**config.mk**
```make
export PLATFORM = asap7
export DESIGN_NAME = spc_case_pipe_flat
export DESIGN_NICKNAME = d
export VERILOG_FILES = /design/src/rtl/spc_case_pipe_if.sv /design/src/rtl/spc_case_pipe.sv /design/src/flat_wrapper.sv
export SDC_FILE = /design/constraint.sdc
export NUM_CORES = 1
export LEC_CHECK = 0
export ABC_CLOCK_PERIOD_IN_PS = 500
export BUFFER_PORTS_ARGS = -buffer_cell BUFx4_ASAP7_75t_R
export CORE_MARGIN = 1.2
export CORE_UTILIZATION = 45
export CORNER = WC
export DETAILED_ROUTE_END_ITERATION = 16
export PLACE_DENSITY = 0.65
export SYNTH_ARGS = -nofsm -noshare
export SYNTH_HDL_FRONTEND = slang
export SYNTH_SLANG_ARGS = --single-unit
```
**constraint.sdc**
```tcl
# times in ps, capacitances in fF
create_clock -name clk -period 500 [get_ports clk]
set_input_delay 125 -clock clk [delete_from_list [all_inputs] [get_ports clk]]
set_output_delay 125 -clock clk [all_outputs]
set_load 1 [all_outputs]
```
**src/rtl/spc_case_pipe_if.sv**
```systemverilog
// spc_case_pipe_if -- operand/result bundle for the FP special-case pipeline.
//   master : operand source + result sink (drives in_valid/op/a/b, out_ready, cnt_clr)
//   slave  : the pipeline itself (drives in_ready, out_valid, res, s_case, flags, spc_cnt)
//   W = E_WIDTH + M_WIDTH + 1, raw IEEE {sign, biased exp, fraction}.
interface spc_case_pipe_if #(
  parameter int E_WIDTH   = 8,
  parameter int M_WIDTH   = 23,
  parameter int CNT_WIDTH = 16
);
  localparam int W = E_WIDTH + M_WIDTH + 1;

  logic                 in_valid;
  logic                 in_ready;
  logic [1:0]           op;
  logic [W-1:0]         a;
  logic [W-1:0]         b;
  logic                 out_valid;
  logic                 out_ready;
  logic [W-1:0]         res;
  logic                 s_case;
  logic                 flg_inv;
  logic                 flg_inf;
  logic                 flg_zero;
  logic [CNT_WIDTH-1:0] spc_cnt;
  logic                 cnt_clr;

  modport master (
    output in_valid, op, a, b, out_ready, cnt_clr,
    input  in_ready, out_valid, res, s_case, flg_inv, flg_inf, flg_zero, spc_cnt
  );

  modport slave (
    input  in_valid, op, a, b, out_ready, cnt_clr,
    output in_ready, out_valid, res, s_case, flg_inv, flg_inf, flg_zero, spc_cnt
  );
endinterface

```
**src/rtl/spc_case_pipe.sv**
```systemverilog
// spc_case_pipe -- 2-stage IEEE-754 special-case detector for the add/sub/mul datapath.
// Classifies raw operands (NaN/sNaN/Inf/Zero, subnormal flushed when FTZ=1) and produces
// the bypass result plus exception flags; s_case=1 tells the result mux to skip the core.
// Ports:
//   clk   : clock, rising edge
//   rst   : asynchronous reset, active-low
//   bus   : spc_case_pipe_if.slave
//           in_valid/in_ready/op/a/b     operand beat (op: 00 add, 01 sub, 10 mul, 11 rsvd)
//           out_valid/out_ready          result handshake
//           res/s_case/flg_inv/inf/zero  result (res all-zero when s_case=0)
//           spc_cnt/cnt_clr              saturating count of delivered special beats
module spc_case_pipe #(
  parameter int E_WIDTH   = 8,
  parameter int M_WIDTH   = 23,
  parameter int FTZ       = 1,
  parameter int CNT_WIDTH = 16
) (
  input logic          clk,
  input logic          rst,
  spc_case_pipe_if.slave bus
);
  localparam int W = E_WIDTH + M_WIDTH + 1;
  localparam logic [E_WIDTH-1:0] EMAX = '1;
  localparam logic [W-1:0] QN = {1'b0, EMAX, 1'b1, {(M_WIDTH-1){1'b0}}};

  typedef struct packed {
    logic nan;
    logic snan;
    logic inf;
    logic zero;
  } cls_t;

  // S1 payload: classes, signs (sb already sign-flipped for sub), op and raw operands
  typedef struct packed {
    cls_t         ca;
    cls_t         cb;
    logic         sa;
    logic         sb;
    logic [1:0]   op;
    logic [W-1:0] a;
    logic [W-1:0] b;
  } s1_t;

  typedef struct packed {
    logic [W-1:0] res;
    logic         s_case;
    logic         inv;
    logic         inf;
    logic         zero;
  } s2_t;

  function automatic cls_t classify(input logic [W-1:0] x);
    cls_t                 c;
    logic [E_WIDTH-1:0]   e;
    logic [M_WIDTH-1:0]   f;
    e      = x[W-2:M_WIDTH];
    f      = x[M_WIDTH-1:0];
    c.nan  = (e == EMAX) && (f != '0);
    c.snan = c.nan && !f[M_WIDTH-1];
    c.inf  = (e == EMAX) && (f == '0);
    // with FTZ a subnormal (exp 0, frac != 0) behaves exactly like a signed zero
    c.zero = (e == '0) && ((f == '0) || (FTZ != 0));
    return c;
  endfunction

  // pipeline valid bits: [0] = S1, [1] = S2
  logic [1:0] vld_pipe;
  logic       en1, en2;
  s1_t        s1_d, s1_q;
  s2_t        s2_d, s2_q;
  logic [CNT_WIDTH-1:0] cnt_q;

  // a stage advances when it is empty or the stage below is moving
  assign en2          = ~vld_pipe[1] | bus.out_ready;
  assign en1          = ~vld_pipe[0] | en2;
  assign bus.in_ready = en1;

  // ---- stage 1: classify ----
  always_comb begin
    s1_d    = '0;
    s1_d.ca = classify(bus.a);
    s1_d.cb = classify(bus.b);
    s1_d.sa = bus.a[W-1];
    s1_d.sb = bus.b[W-1] ^ (bus.op == 2'b01);
    s1_d.op = bus.op;
    s1_d.a  = bus.a;
    s1_d.b  = bus.b;
  end

  always_ff @(posedge clk or negedge rst) begin
    if (!rst) begin
      vld_pipe[0] <= 1'b0;
      s1_q        <= '0;
    end else if (en1) begin
      vld_pipe[0] <= bus.in_valid;
      if (bus.in_valid) s1_q <= s1_d;
    end
  end

  // ---- stage 2: priority resolve ----
  // Empty S1 resolves to all-zero so an idle S2 never shows stale data.
  always_comb begin
    s2_d = '0;
    if (vld_pipe[0]) begin
      if (s1_q.op == 2'b11) begin
        s2_d.res = QN; s2_d.s_case = 1'b1; s2_d.inv = 1'b1;
      end else if (s1_q.ca.nan || s1_q.cb.nan) begin
        s2_d.res = QN; s2_d.s_case = 1'b1;
        s2_d.inv = s1_q.ca.snan || s1_q.cb.snan;
      end else if (s1_q.op == 2'b10) begin
        // multiply
        if ((s1_q.ca.inf && s1_q.cb.zero) || (s1_q.ca.zero && s1_q.cb.inf)) begin
          s2_d.res = QN; s2_d.s_case = 1'b1; s2_d.inv = 1'b1;
        end else if (s1_q.ca.inf || s1_q.cb.inf) begin
          s2_d.res    = {s1_q.sa ^ s1_q.sb, EMAX, {M_WIDTH{1'b0}}};
          s2_d.s_case = 1'b1; s2_d.inf = 1'b1;
        end else if (s1_q.ca.zero || s1_q.cb.zero) begin
          s2_d.res    = {s1_q.sa ^ s1_q.sb, {(W-1){1'b0}}};
          s2_d.s_case = 1'b1; s2_d.zero = 1'b1;
        end
      end else begin
        // add / sub, sb is the effective sign of B
        if (s1_q.ca.inf && s1_q.cb.inf && (s1_q.sa != s1_q.sb)) begin
          s2_d.res = QN; s2_d.s_case = 1'b1; s2_d.inv = 1'b1;
        end else if (s1_q.ca.inf) begin
          s2_d.res    = {s1_q.sa, EMAX, {M_WIDTH{1'b0}}};
          s2_d.s_case = 1'b1; s2_d.inf = 1'b1;
        end else if (s1_q.cb.inf) begin
          s2_d.res    = {s1_q.sb, EMAX, {M_WIDTH{1'b0}}};
          s2_d.s_case = 1'b1; s2_d.inf = 1'b1;
        end else if (s1_q.ca.zero && s1_q.cb.zero) begin
          s2_d.res    = {s1_q.sa & s1_q.sb, {(W-1){1'b0}}};
          s2_d.s_case = 1'b1; s2_d.zero = 1'b1;
        end else if (s1_q.ca.zero) begin
          s2_d.res    = {s1_q.sb, s1_q.b[W-2:0]};
          s2_d.s_case = 1'b1;
        end else if (s1_q.cb.zero) begin
          s2_d.res    = s1_q.a;
          s2_d.s_case = 1'b1;
        end
      end
    end
  end

  always_ff @(posedge clk or negedge rst) begin
    if (!rst) begin
      vld_pipe[1] <= 1'b0;
      s2_q        <= '0;
    end else if (en2) begin
      vld_pipe[1] <= vld_pipe[0];
      s2_q        <= s2_d;
    end
  end

  // ---- special-case counter: clear wins over increment, sticks at all-ones ----
  always_ff @(posedge clk or negedge rst) begin
    if (!rst) begin
      cnt_q <= '0;
    end else if (bus.cnt_clr) begin
      cnt_q <= '0;
    end else if (vld_pipe[1] && bus.out_ready && s2_q.s_case && !(&cnt_q)) begin
      cnt_q <= cnt_q + CNT_WIDTH'(1);
    end
  end

  assign bus.out_valid = vld_pipe[1];
  assign bus.res       = s2_q.res;
  assign bus.s_case    = s2_q.s_case;
  assign bus.flg_inv   = s2_q.inv;
  assign bus.flg_inf   = s2_q.inf;
  assign bus.flg_zero  = s2_q.zero;
  assign bus.spc_cnt   = cnt_q;
endmodule

```
**src/flat_wrapper.sv**
```systemverilog
// flat-port wrapper written by rule: the top's interface ports become plain ports
module spc_case_pipe_flat 
#(
  parameter int E_WIDTH   = 8,
  parameter int M_WIDTH   = 23,
  parameter int FTZ       = 1,
  parameter int CNT_WIDTH = 16
)
  (clk, rst, bus_in_valid, bus_op, bus_a, bus_b, bus_out_ready, bus_cnt_clr, bus_in_ready, bus_out_valid, bus_res, bus_s_case, bus_flg_inv, bus_flg_inf, bus_flg_zero, bus_spc_cnt);
  spc_case_pipe_if #(.E_WIDTH(E_WIDTH), .M_WIDTH(M_WIDTH), .CNT_WIDTH(CNT_WIDTH)) bus_i ();
  input logic clk;
  input logic rst;
  input wire logic [$bits(bus_i.in_valid)-1:0] bus_in_valid;
  input wire logic [$bits(bus_i.op)-1:0] bus_op;
  input wire logic [$bits(bus_i.a)-1:0] bus_a;
  input wire logic [$bits(bus_i.b)-1:0] bus_b;
  input wire logic [$bits(bus_i.out_ready)-1:0] bus_out_ready;
  input wire logic [$bits(bus_i.cnt_clr)-1:0] bus_cnt_clr;
  output wire logic [$bits(bus_i.in_ready)-1:0] bus_in_ready;
  output wire logic [$bits(bus_i.out_valid)-1:0] bus_out_valid;
  output wire logic [$bits(bus_i.res)-1:0] bus_res;
  output wire logic [$bits(bus_i.s_case)-1:0] bus_s_case;
  output wire logic [$bits(bus_i.flg_inv)-1:0] bus_flg_inv;
  output wire logic [$bits(bus_i.flg_inf)-1:0] bus_flg_inf;
  output wire logic [$bits(bus_i.flg_zero)-1:0] bus_flg_zero;
  output wire logic [$bits(bus_i.spc_cnt)-1:0] bus_spc_cnt;
  assign bus_i.in_valid = bus_in_valid;
  assign bus_i.op = bus_op;
  assign bus_i.a = bus_a;
  assign bus_i.b = bus_b;
  assign bus_i.out_ready = bus_out_ready;
  assign bus_i.cnt_clr = bus_cnt_clr;
  assign bus_in_ready = bus_i.in_ready;
  assign bus_out_valid = bus_i.out_valid;
  assign bus_res = bus_i.res;
  assign bus_s_case = bus_i.s_case;
  assign bus_flg_inv = bus_i.flg_inv;
  assign bus_flg_inf = bus_i.flg_inf;
  assign bus_flg_zero = bus_i.flg_zero;
  assign bus_spc_cnt = bus_i.spc_cnt;
  spc_case_pipe #(.E_WIDTH(E_WIDTH), .M_WIDTH(M_WIDTH), .FTZ(FTZ), .CNT_WIDTH(CNT_WIDTH)) u_core (.clk(clk), .rst(rst), .bus(bus_i));
endmodule
```
* Yosys cells after proc, flatten, opt, wreduce, memory -nomap -nowiden *
Cells that the tools add are included.

word-level totals
  latch bits = 0
  bits in registers = 129
  bits in writable memories = 0
  memories = 0
  bits in read-only memories = 0
  input bits = 71
  logic and storage cells = 95
  output and inout bits = 54

cells by class
  shifts and indexed selects = 0
  reductions and logical operators = 31
  $mul = 0
  muxes and demuxes = 29
  bitwise gates (word level) = 7
  equality and inequality tests = 6
  divide/modulo/power cells = 0
  order comparisons = 0
  $add $sub $neg = 1

operators by type and width
  kind                                                  number
  two-way mux 33 bit                                    9
  two-way mux 36 bit                                    2
  two-way mux 34 bit                                    2
  zero test 23 bit                                      2
  nonzero test 23 bit                                   2
  two-way mux 16 bit                                    2
  adder 16 x 1 -> 16 bit (second input constant)        1
  equality test 8 bit (second input constant)           2
  zero test 8 bit                                       2
  AND reduction 16 bit                                  1
  logical AND 1 bit                                     14
  two-way mux 1 bit                                     10
  two-way mux 2 bit                                     4
  logical OR 1 bit                                      5
  equality test 2 bit (second input constant)           2
  zero test 1 bit                                       3
  equality test 2 x 1 -> 1 bit (second input constant)  1
  inverter 1 bit                                        2
  bitwise OR 1 bit                                      2
  AND reduction 2 bit                                   1
  nonzero test 2 bit                                    1
  bitwise XOR 1 bit                                     2
  bitwise AND 1 bit                                     1
  inequality test 1 bit                                 1

* Longest topological paths before layout *
Gate-level depths: netlist of the first run.

  depth after elaboration = 10
  mapped depth = 8

* Worst setup path before layout of the first run *
No wires, ideal clock.

  path kind = flip-flop to flip-flop
  start point = register u_core.cnt_q[1], in the netlist u_core.bus.spc_cnt[1]
  end point = register u_core.cnt_q[15], in the netlist u_core.bus.spc_cnt[15]
  period minus slack after synthesis = 475.6 ps
  library setup time = 38.8 ps
  arrival = 436.8 ps
  stages on the path, launching flop included = 6
  path slack = 24.4 ps
  path buffers = 0
  cells stage by stage = DFFASRHQNx1 > OR4x1 > OR5x1 > OR4x2 > OR4x1 > OAI21x1

on the way
  longest elaborated chain between the ends = 4
  elaborated cells on any way between the ends = 7

RTL lines
  what                                                                            line                  text
  start: declaration                                                              spc_case_pipe.sv:71   logic [CNT_WIDTH-1:0] cnt_q;
  start signal: assignment                                                        spc_case_pipe.sv:162  cnt_q <= cnt_q + CNT_WIDTH'(1);
  parallel branches: the longest is 4 deep, another holds adder 16 x 1 -> 16 bit  n/a

Several ways; the timed one is not identified. The select of a mux whose other input is x is not followed.
A chain may end at the register's enable or synchronous reset.

* Final worst setup path of the first run *
  start point = register u_core.vld_pipe[1], in the netlist u_core.bus.out_valid
  end point = register u_core.cnt_q[15], in the netlist u_core.bus.spc_cnt[15]

on the way
  longest elaborated chain between the ends = 4

RTL lines
  what                                 line                  text
  start: declaration                   spc_case_pipe.sv:67   logic [1:0] vld_pipe;
  start signal: assignment             spc_case_pipe.sv:150  vld_pipe[1] <= vld_pipe[0];
  logical AND 1 bit (3 in series)      spc_case_pipe.sv:161  end else if (vld_pipe[1] && bus.out_ready && s2_q.s_case && !(&cnt_q)) begin
  nonzero test 2 bit (no source line)  n/a

No other way between the ends.

==> qor.yml, run 1 <==
status: "finished, final reports clean"
synth_area_um2: 91.69
track_usage: 0.08920
combPwrFrac: 0.173
swShare: 0.2877
worstSetupPathType: "reg2reg"
drt_first_pass_iters: 3
ys_seq_elements: 128
path_max_fanout: 6
final.setup.tns_ps: 0
h-tree-depth: 4
numCtsBuffers: 17
dr_wl_m4_um: 188
wl_per_cell_um: 2.062
synth_area_leaders: "DFFASRHQNx1, AO21x1, NOR2x1"
cap_violations: 0
clock_latency_ps: 123
power.density_mw_per_mm2: 4679
syn_inst: 603
netSwitchingPower_mw: 0.1585
placedCellCount: 948
cp.arrival_ps: 579
io_pins: 125
grt_pass1_wl_mm: 3.226
vias: 6655
finalNonFillerCells: 979
cts_resized: 0
core_um2: 199.4
path_clk_slew_ps: 22
max_freq_ghz: 2.057
grt_max_degree: 56
worst_setup_path_start_kind: "flop"
reg2reg_slack_ps: 14
regToRegEndpoint: "u_core.bus.spc_cnt[15]"
synth_cell_types: 33
fin_crit_sh: 0.9724
viasPerCell: 6.798
cts_root_buffer: "BUFx4"
seq_area_frac_synth: 0.5292
setup_slack_ps: 13.78
pwr-share-clk: 0.447
port_buffers: 124
first_global_vias: 6229
async_reset_ff_frac: 1.000
routed-wl-m3_um: 925
first_iter_violations: 167
vdd_drop_max_mv: 2.079
cts_num_sinks: 128
final_cell_mix: "DFFASRHQNx1, TIEHIx1, BUFx4"
skew_ps: 7.635
overflow: 0
die-height_um: 16.67
area_delta_synth_final_pct: 28.35
die_w_um: 16.67
drive_gt1_frac: 0.2869
finalPower_mw: 0.5507
worstSetupEndpoint: "u_core.bus.spc_cnt[15]"
rr_worst_depth: 6
rsz0062_at_grt: "false"
gp_congestion: 0.5795
ant_nets: 0
num_rows: 52
top_register: "u_core.s1_q"
yosysWarningCount: 1
cp.required_ps: 592
synthDominantCellAreaShare: 0.5292
p_int_mw: 0.3909
place_ws_ps: 20.40
cellLeakagePower_nw: 1298
max_slew_margin: 0.5255
setup_viol: 0
r2r_start: "u_core.bus.out_valid"
finalHoldViolations: 0
ctsLongestPathBuffers: 2
start_util: 0.4599
p_seq_frac: 0.380
final_nets: 933
worst_pin_slew_ps: 151.9
cts-hold-fix-buffers: 0
syn_area_per_cell_um2: 0.1521
wl_m2_um: 828
finalWirelength_mm: 2.019
hp-class: "in2async"
cp-end-kind: "flop"
routed.top_layer: "M5"
cts_tree: "built"
crit_start: "u_core.bus.out_valid"
layout_min_cycle_time_ps: 486.2
synth_ff_type: "DFFASRHQNx1"
largest_reg_flops: 74
slew_viol_final: 0
synth_top_area_cell: "DFFASRHQNx1"
hpwl_mm: 1.556
antennaDiodeCount: 0
design.die.area_um2: 278.0
drc: 0
==> worst max-delay path, cell delays in order, from the launching register on <==
cell,delay (ps)
DFFASRHQNx1,96
BUFx2,46
OR2x2,50
OR5x1,95
OR4x2,85
OR4x1,68
OAI21x1,15
==> timing repair <==
action / 4_1_cts / 5_1_grt
setup buffers: 1 / 0
cloned: 0 / 0
pin swaps: 0 / 2
endpoints found under the setup margin: 1 / 2
==> layout make-up <==
class                           count  area, µm²
Sequential cell                   128      48.52
Inverter                           65      2.843
Tap cell                          104      3.033
Multi-Input combinational cell    370      37.38
Timing Repair Buffer              152      15.12
Fill cell                        1053      81.71
Clock buffer                       25      4.622
Tie cell                          128      5.599
Clock inverter                      7     0.5686
==> cell usage after synthesis (2+ instances only) <==
cell type	number
OR2x2	10
AOI21x1	4
INVx1	65
AND3x1	11
OAI21x1	8
OR4x2	2
OA21x2	33
XNOR2x1	2
BUFx2	35
OR4x1	19
DFFASRHQNx1	128
NOR2x1	71
AOI211x1	5
AND4x1	7
OA211x2	2
OAI22x1	33
OR3x1	35
OR5x1	7
AO21x1	85
AND2x2	8
OR5x2	2
NAND2x1	12
BUFx3	4
XNOR2x2	6
==> layer usage <==
layer,track usage,vias up
M1,-,2453
M2,0.2196,3685
M3,0.1646,440
M4,0.02668,77
M5,0.02999,0
M6,0,0
M7,0,-
==> stage by stage <==
step / cell area [µm²] / utilization / hold slack (ps)
floorplan: 97.25 / - / 77.77
global placement: 112.6 / 0.5646 / 82.73
detailed placement: 112.6 / 0.5646 / 82.46
CTS: 117.8 / 0.5906 / 13.52
global route: 117.7 / 0.5902 / 8.558
finish: 117.7 / 0.5902 / 13.69
==> kinds of logic after synthesis <==
family / synth area share
adders and majority gates: 0.001431
buffers and inverters: 0.06265
and+or+nand+nor: 0.1881
other: 0.0004770
AOI/OAI and AO/OA: 0.2021
xor gates and xnor gates: 0.01606
DFF: 0.5292
==> power by group through the flow <==
stage	clock [mW]	combinational, mW	sequential (mW)
floorplan	0	0.0640	0.210
global placement	0	0.0937	0.212
detailed placement	0	0.0950	0.212
global route	0.258	0.101	0.210
CTS	0.249	0.0953	0.209
finish	0.246	0.0951	0.209
==> how the worst min path moves through the flow <==
stage / startpoint / to / cells past startpoint / slack, ps
after floorplan: u_core.s1_q[74] / u_core.s1_q[74] / 1 / 78
after global placement: u_core.bus.res[0] / u_core.bus.res[0] / 1 / 83
after detailed placement: u_core.s1_q[70] / u_core.s1_q[70] / 1 / 82
after CTS: rst / u_core.bus.spc_cnt[4] / 1 / 14
after global routing: rst / u_core.bus.spc_cnt[4] / 1 / 9
final: rst / u_core.bus.spc_cnt[4] / 1 / 14
Power figures use the tool's default switching activity.
==> inputs of run 2 (changes only) <==
--- a/config.mk
+++ b/config.mk
@@ -8,10 +8,11 @@
 export ABC_CLOCK_PERIOD_IN_PS = 500
 export BUFFER_PORTS_ARGS = -buffer_cell BUFx4_ASAP7_75t_R
 export CORE_MARGIN = 1.2
-export CORE_UTILIZATION = 45
+export CORE_UTILIZATION = 55
 export CORNER = WC
 export DETAILED_ROUTE_END_ITERATION = 16
-export PLACE_DENSITY = 0.65
+export PLACE_DENSITY = 0.77
+export SLEW_MARGIN = 10
 export SYNTH_ARGS = -nofsm -noshare
 export SYNTH_HDL_FRONTEND = slang
 export SYNTH_SLANG_ARGS = --single-unit
==> qor.yml, run 2 (synthesis results as in run 1) <==
track_usage: 0.1024  # was 0.08920
first_iter_violations: 222  # was 167
setup_slack_ps: 7.008  # was 13.78 ps
max_freq_ghz: 2.028  # was 2.057 GHz
cap_violations: 0  # unchanged
die-height_um: 15.31  # was 16.67 µm
layout_min_cycle_time_ps: 493.0  # was 486.2 ps
vias: 6565  # was 6655
ctsLongestPathBuffers: 2  # unchanged
path_clk_slew_ps: 21  # was 22 ps
core_um2: 163.1  # was 199.4 µm²
slew_viol_final: 0  # unchanged
cp.required_ps: 585  # was 592 ps
final_cell_mix: "DFFASRHQNx1, TIEHIx1, BUFx4"  # unchanged
worst_setup_path_start_kind: "flop"  # unchanged
hp-class: "in2async"  # unchanged
cellLeakagePower_nw: 1300  # was 1298 nW
cp.arrival_ps: 578  # was 579 ps
cts_tree: "built"  # unchanged
io_pins: 125  # unchanged
port_buffers: 124  # unchanged
path_max_fanout: 6  # unchanged
final_cell_area_um2: 117.4  # was 117.7 µm²
cts_num_sinks: 128  # unchanged
placedInstanceArea_um2: 112.1  # was 112.6 µm²
cp-end-kind: "flop"  # unchanged
finalPower_mw: 0.5551  # was 0.5507 mW
setup_viol: 0  # unchanged
n_fill_cell: 864  # was 1053
fin_crit_sh: 0.9860  # was 0.9724
worstSetupPathType: "reg2reg"  # unchanged
vdd_drop_max_mv: 2.013  # was 2.079 mV
finalWirelength_mm: 1.921  # was 2.019 mm
num_rows: 47  # was 52
design.die.area_um2: 234.4  # was 278.0 µm²
clock_latency_ps: 122  # was 123 ps
placedCellCount: 936  # was 948
rsz0062_at_grt: "false"  # unchanged
max_slew_margin: 0.3062  # was 0.5255
grt_max_degree: 66  # was 56
worst_pin_slew_ps: 222.0  # was 151.9 ps
cts_resized: 0  # unchanged
first_global_vias: 6219  # was 6229
ant_nets: 0  # unchanged
top_register: "u_core.s1_q"  # unchanged
grt_pass1_wl_mm: 3.080  # was 3.226 mm
largest_reg_flops: 74  # unchanged
skew_ps: 7.771  # was 7.635 ps
cts_root_buffer: "BUFx4"  # unchanged
drive_gt1_frac: 0.2844  # was 0.2869
place_ws_ps: 21.87  # was 20.40 ps
start_util: 0.5622  # was 0.4599
viasPerCell: 6.796  # was 6.798
finalNonFillerCells: 966  # was 979
area_delta_synth_final_pct: 28.05  # was 28.35%
status: "finished, final reports clean"  # unchanged
final_nets: 932  # was 933
antennaDiodeCount: 0  # unchanged
wl_per_cell_um: 1.989  # was 2.062 µm
drt_first_pass_iters: 4  # was 3
power.density_mw_per_mm2: 4728  # was 4679 mW/mm²
numCtsBuffers: 17  # unchanged
hpwl_mm: 1.493  # was 1.556 mm
final.setup.tns_ps: 0  # unchanged
h-tree-depth: 4  # unchanged
overflow: 0  # unchanged
die_w_um: 15.31  # was 16.67 µm
whs_ps: 28.74  # was 13.69 ps
gp_congestion: 0.6285  # was 0.5795
finalHoldViolations: 0  # unchanged
drc: 0  # unchanged
final_util: 0.7199  # was 0.5902
[run 2: worst paths after layout]
kind / from / to / slack (ps) / cells after the start
hold / removal: rst / u_core.bus.spc_cnt[5] / 29 / 1
setup / recovery: u_core.bus.out_valid / u_core.bus.spc_cnt[15] / 7 / 6
setup reg to reg: u_core.bus.out_valid / u_core.bus.spc_cnt[15] / 7 / 6
hold reg to reg: u_core.bus.res[1] / u_core.bus.res[1] / 82 / 1
max in group asynchronous: rst / u_core.s1_q[56] / 306 / 2
min in group clk: bus_a[22] / u_core.s1_q[74] / 30 / 2
[run 2: power by group]
part,internal (mW),switching [mW],leakage [nW],total [mW]
sequential,0.193,0.0158,272,0.210
clock,0.163,0.0879,105,0.251
combinational,0.0457,0.0481,923,0.0947
[run 2: critical path: stages (launching register included)]
cell	delay (ps)
DFFASRHQNx1	96
BUFx2	46
OR2x2	49
OR5x1	100
OR4x2	84
OR4x1	67
OAI21x1	14
[run 2: area by class of cell]
cell class | count | area (µm²) | area share
clock buffer | 28 | 5.103 | 0.04346
clock inverter | 2 | 0.1604 | 0.001366
inverter | 65 | 2.843 | 0.02421
multi-input combinational | 370 | 37.38 | 0.3184
sequential | 128 | 48.52 | 0.4133
tap | 94 | 2.741 | 0.02335
tie | 128 | 5.599 | 0.04768
timing repair buffer | 151 | 15.06 | 0.1283
[run 2: what timing repair did]
item                                    CTS  global route
hold buffers                              0             0
setup buffers                             1             0
endpoints found under the setup margin    1             0
endpoints found under the hold margin     0             0
[run 2: per-layer routing]
metal | global-route usage | routed length [µm] | up-vias
M6 | 0 | 0 | 0
M4 | 0.03510 | 248 | 78
M3 | 0.1898 | 887 | 501
M7 | 0 | 0 | -
M5 | 0.03003 | 69 | 0
M2 | 0.2517 | 715 | 3537
M1 | - | - | 2449
==> inputs of run 3 (changes only) <==
--- a/config.mk
+++ b/config.mk
@@ -8,10 +8,10 @@
 export ABC_CLOCK_PERIOD_IN_PS = 500
 export BUFFER_PORTS_ARGS = -buffer_cell BUFx4_ASAP7_75t_R
 export CORE_MARGIN = 1.2
-export CORE_UTILIZATION = 55
+export CORE_UTILIZATION = 31
 export CORNER = WC
 export DETAILED_ROUTE_END_ITERATION = 16
-export PLACE_DENSITY = 0.77
+export PLACE_DENSITY = 0.48
 export SLEW_MARGIN = 10
 export SYNTH_ARGS = -nofsm -noshare
 export SYNTH_HDL_FRONTEND = slang
==> qor.yml, run 3 (synthesis results as in run 1) <==
num_rows: 63  # was 47
final_cell_mix: "DFFASRHQNx1, TIEHIx1, BUFx4"  # unchanged
core_um2: 291.2  # was 163.1 µm²
finalWirelength_mm: 2.201  # was 1.921 mm
cp.required_ps: 593  # was 585 ps
largest_reg_flops: 74  # unchanged
finalHoldViolations: 0  # unchanged
cts_tree: "built"  # unchanged
final.setup.tns_ps: 0  # unchanged
vias: 6560  # was 6565
cp-end-kind: "flop"  # unchanged
layout_min_cycle_time_ps: 488.6  # was 493.0 ps
max_freq_ghz: 2.047  # was 2.028 GHz
cts_num_sinks: 128  # unchanged
pwr-share-clk: 0.449  # was 0.452
skew_ps: 8.027  # was 7.771 ps
ctsLongestPathBuffers: 2  # unchanged
crit_family: "simple AND/OR/NAND/NOR gates"  # unchanged
viasPerCell: 6.560  # was 6.796
drc: 0  # unchanged
cellLeakagePower_nw: 1296  # was 1300 nW
status: "finished, final reports clean"  # unchanged
placedCellCount: 970  # was 936
overflow: 0  # unchanged
path_clk_slew_ps: 23  # was 21 ps
p_seq_frac: 0.377  # about the same
rsz0062_at_grt: "false"  # unchanged
numCtsBuffers: 17  # unchanged
grt_pass1_wl_mm: 3.432  # was 3.080 mm
p_int_mw: 0.3852  # was 0.4020 mW
combPwrFrac: 0.174  # was 0.171
worst_setup_path_start_kind: "flop"  # unchanged
r2r_start: "u_core.bus.out_valid"  # unchanged
die_w_um: 19.60  # was 15.31 µm
worst-path-stages: 6  # unchanged
hp-class: "in2async"  # unchanged
grt_max_degree: 63  # was 66
cts_root_buffer: "BUFx4"  # unchanged
first_iter_violations: 111  # was 222
wl_per_cell_um: 2.201  # was 1.989 µm
max_slew_margin: 0.4738  # was 0.3062
clock_latency_ps: 124  # was 122 ps
die-height_um: 19.60  # was 15.31 µm
cts-hold-fix-buffers: 0  # unchanged
fin_crit_sh: 0.9773  # was 0.9860
reg2reg_slack_ps: 11  # was 7 ps
finalNonFillerCells: 1000  # was 966
regToRegEndpoint: "u_core.bus.spc_cnt[15]"  # unchanged
slew_viol_final: 0  # unchanged
final_util: 0.4061  # was 0.7199
port_buffers: 124  # unchanged
start_util: 0.3149  # was 0.5622
netSwitchingPower_mw: 0.1677  # was 0.1519 mW
setup_viol: 0  # unchanged
top_register: "u_core.s1_q"  # unchanged
ant_nets: 0  # unchanged
first_global_vias: 6226  # was 6219
vdd_drop_max_mv: 1.999  # was 2.013 mV
power.density_mw_per_mm2: 4687  # was 4728 mW/mm²
io_pins: 125  # unchanged
whs_ps: 15.83  # was 28.74 ps
drt_first_pass_iters: 3  # was 4
rr_worst_depth: 6  # unchanged
area_delta_synth_final_pct: 28.96  # was 28.05%
worst_pin_slew_ps: 168.4  # was 222.0 ps
gp_congestion: 0.5373  # was 0.6285
critPathSlowestCell: "OR5x1"  # unchanged
cp.arrival_ps: 582  # was 578 ps
antennaDiodeCount: 0  # unchanged
path_max_fanout: 6  # unchanged
worstSetupPathType: "reg2reg"  # unchanged
max_stage_delay_ps: 101  # was 100 ps
swShare: 0.3026  # was 0.2736
design.die.area_um2: 384.1  # was 234.4 µm²
worst-path-buf-inv: 1  # unchanged
h-tree-depth: 4  # unchanged
track_usage: 0.07038  # was 0.1024
cp_cell_sequence: "BUFx2, OR2x2, OR5x1, OR4x2, OR4x1, OAI21x1"  # unchanged
worstSetupEndpoint: "u_core.bus.spc_cnt[15]"  # unchanged
crit_start: "u_core.bus.out_valid"  # unchanged
drive_gt1_frac: 0.2860  # was 0.2844
cap_violations: 0  # unchanged
final_nets: 933  # was 932
hpwl_mm: 1.716  # was 1.493 mm
run 3: changes by cell type in the layout (fill, tap and decap cells not counted), sizes merged:
| cell | before | now |
|---|---|---|
| INV | 67 | 74 |
| BUF | 179 | 174 |
run 3: worst register-to-register path: stages, from the launching register on:
cell         delay (ps)
DFFASRHQNx1          96
BUFx2                46
OR2x2                49
OR5x1               101
OR4x2                85
OR4x1                67
OAI21x1              15
run 3: layer usage:
layer  global-route usage  part of all wire  wire [µm]  vias to the layer above
M6                      0                 0          0                        0
M4                0.01936             0.066        146                       86
M3                 0.1260              0.45        985                      309
M5                0.02523             0.043         94                        0
M7                      0                 0          0                        -
M1                      -                 -          -                     2453
M2                 0.1773              0.44        974                     3712
run 3: worst min-delay path by stage:
stage | endpoint | startpoint | slack [ps] | depth (start not counted)
after floorplan | u_core.s1_q[74] | u_core.s1_q[74] | 78 | 1
after global placement | u_core.bus.res[2] | u_core.bus.res[2] | 83 | 1
after detailed placement | u_core.bus.res[12] | u_core.bus.res[12] | 82 | 1
after CTS | u_core.bus.res[12] | rst | 19 | 1
after global routing | u_core.bus.res[16] | rst | 12 | 1
final | u_core.bus.res[9] | rst | 16 | 1
run 3: what timing repair did:
item,4_1_cts,5_1_grt
endpoints found under the setup margin,1,2
endpoints found under the hold margin,0,0
gates cloned,0,0
gates resized for setup,0,0
pin swaps,0,1
setup buffers,1,0
run 3: power groups by stage:
stage	sequential (mW)	combinational, mW	clock [mW]
5_1_grt	0.211	0.102	0.260
3_3_place_gp	0.212	0.0958	0
6_report	0.209	0.0962	0.249
4_1_cts	0.209	0.0969	0.251
2_1_floorplan	0.210	0.0640	0
3_5_place_dp	0.213	0.0966	0
run 3: layout make-up:
type / count / area [µm²]
Clock buffer: 22 / 4.257
Clock inverter: 9 / 0.8748
Fill cell: 1519 / 172.9
Inverter: 65 / 2.843
Multi-Input combinational cell: 370 / 37.38
Sequential cell: 128 / 48.52
Tap cell: 126 / 3.674
Tie cell: 128 / 5.599
Timing Repair Buffer: 152 / 15.09
run 3: stage by stage:
stage	cell area, µm²	setup WS (ps)	total power [mW]
final	118.2	11.37	0.5542
after global routing	118.2	1.421	0.5726
after CTS	118.3	2.391	0.5569
after detailed placement	113.2	20.36	0.3091
after global placement	113.2	23.77	0.3081
after floorplan	97.25	24.38	0.2741
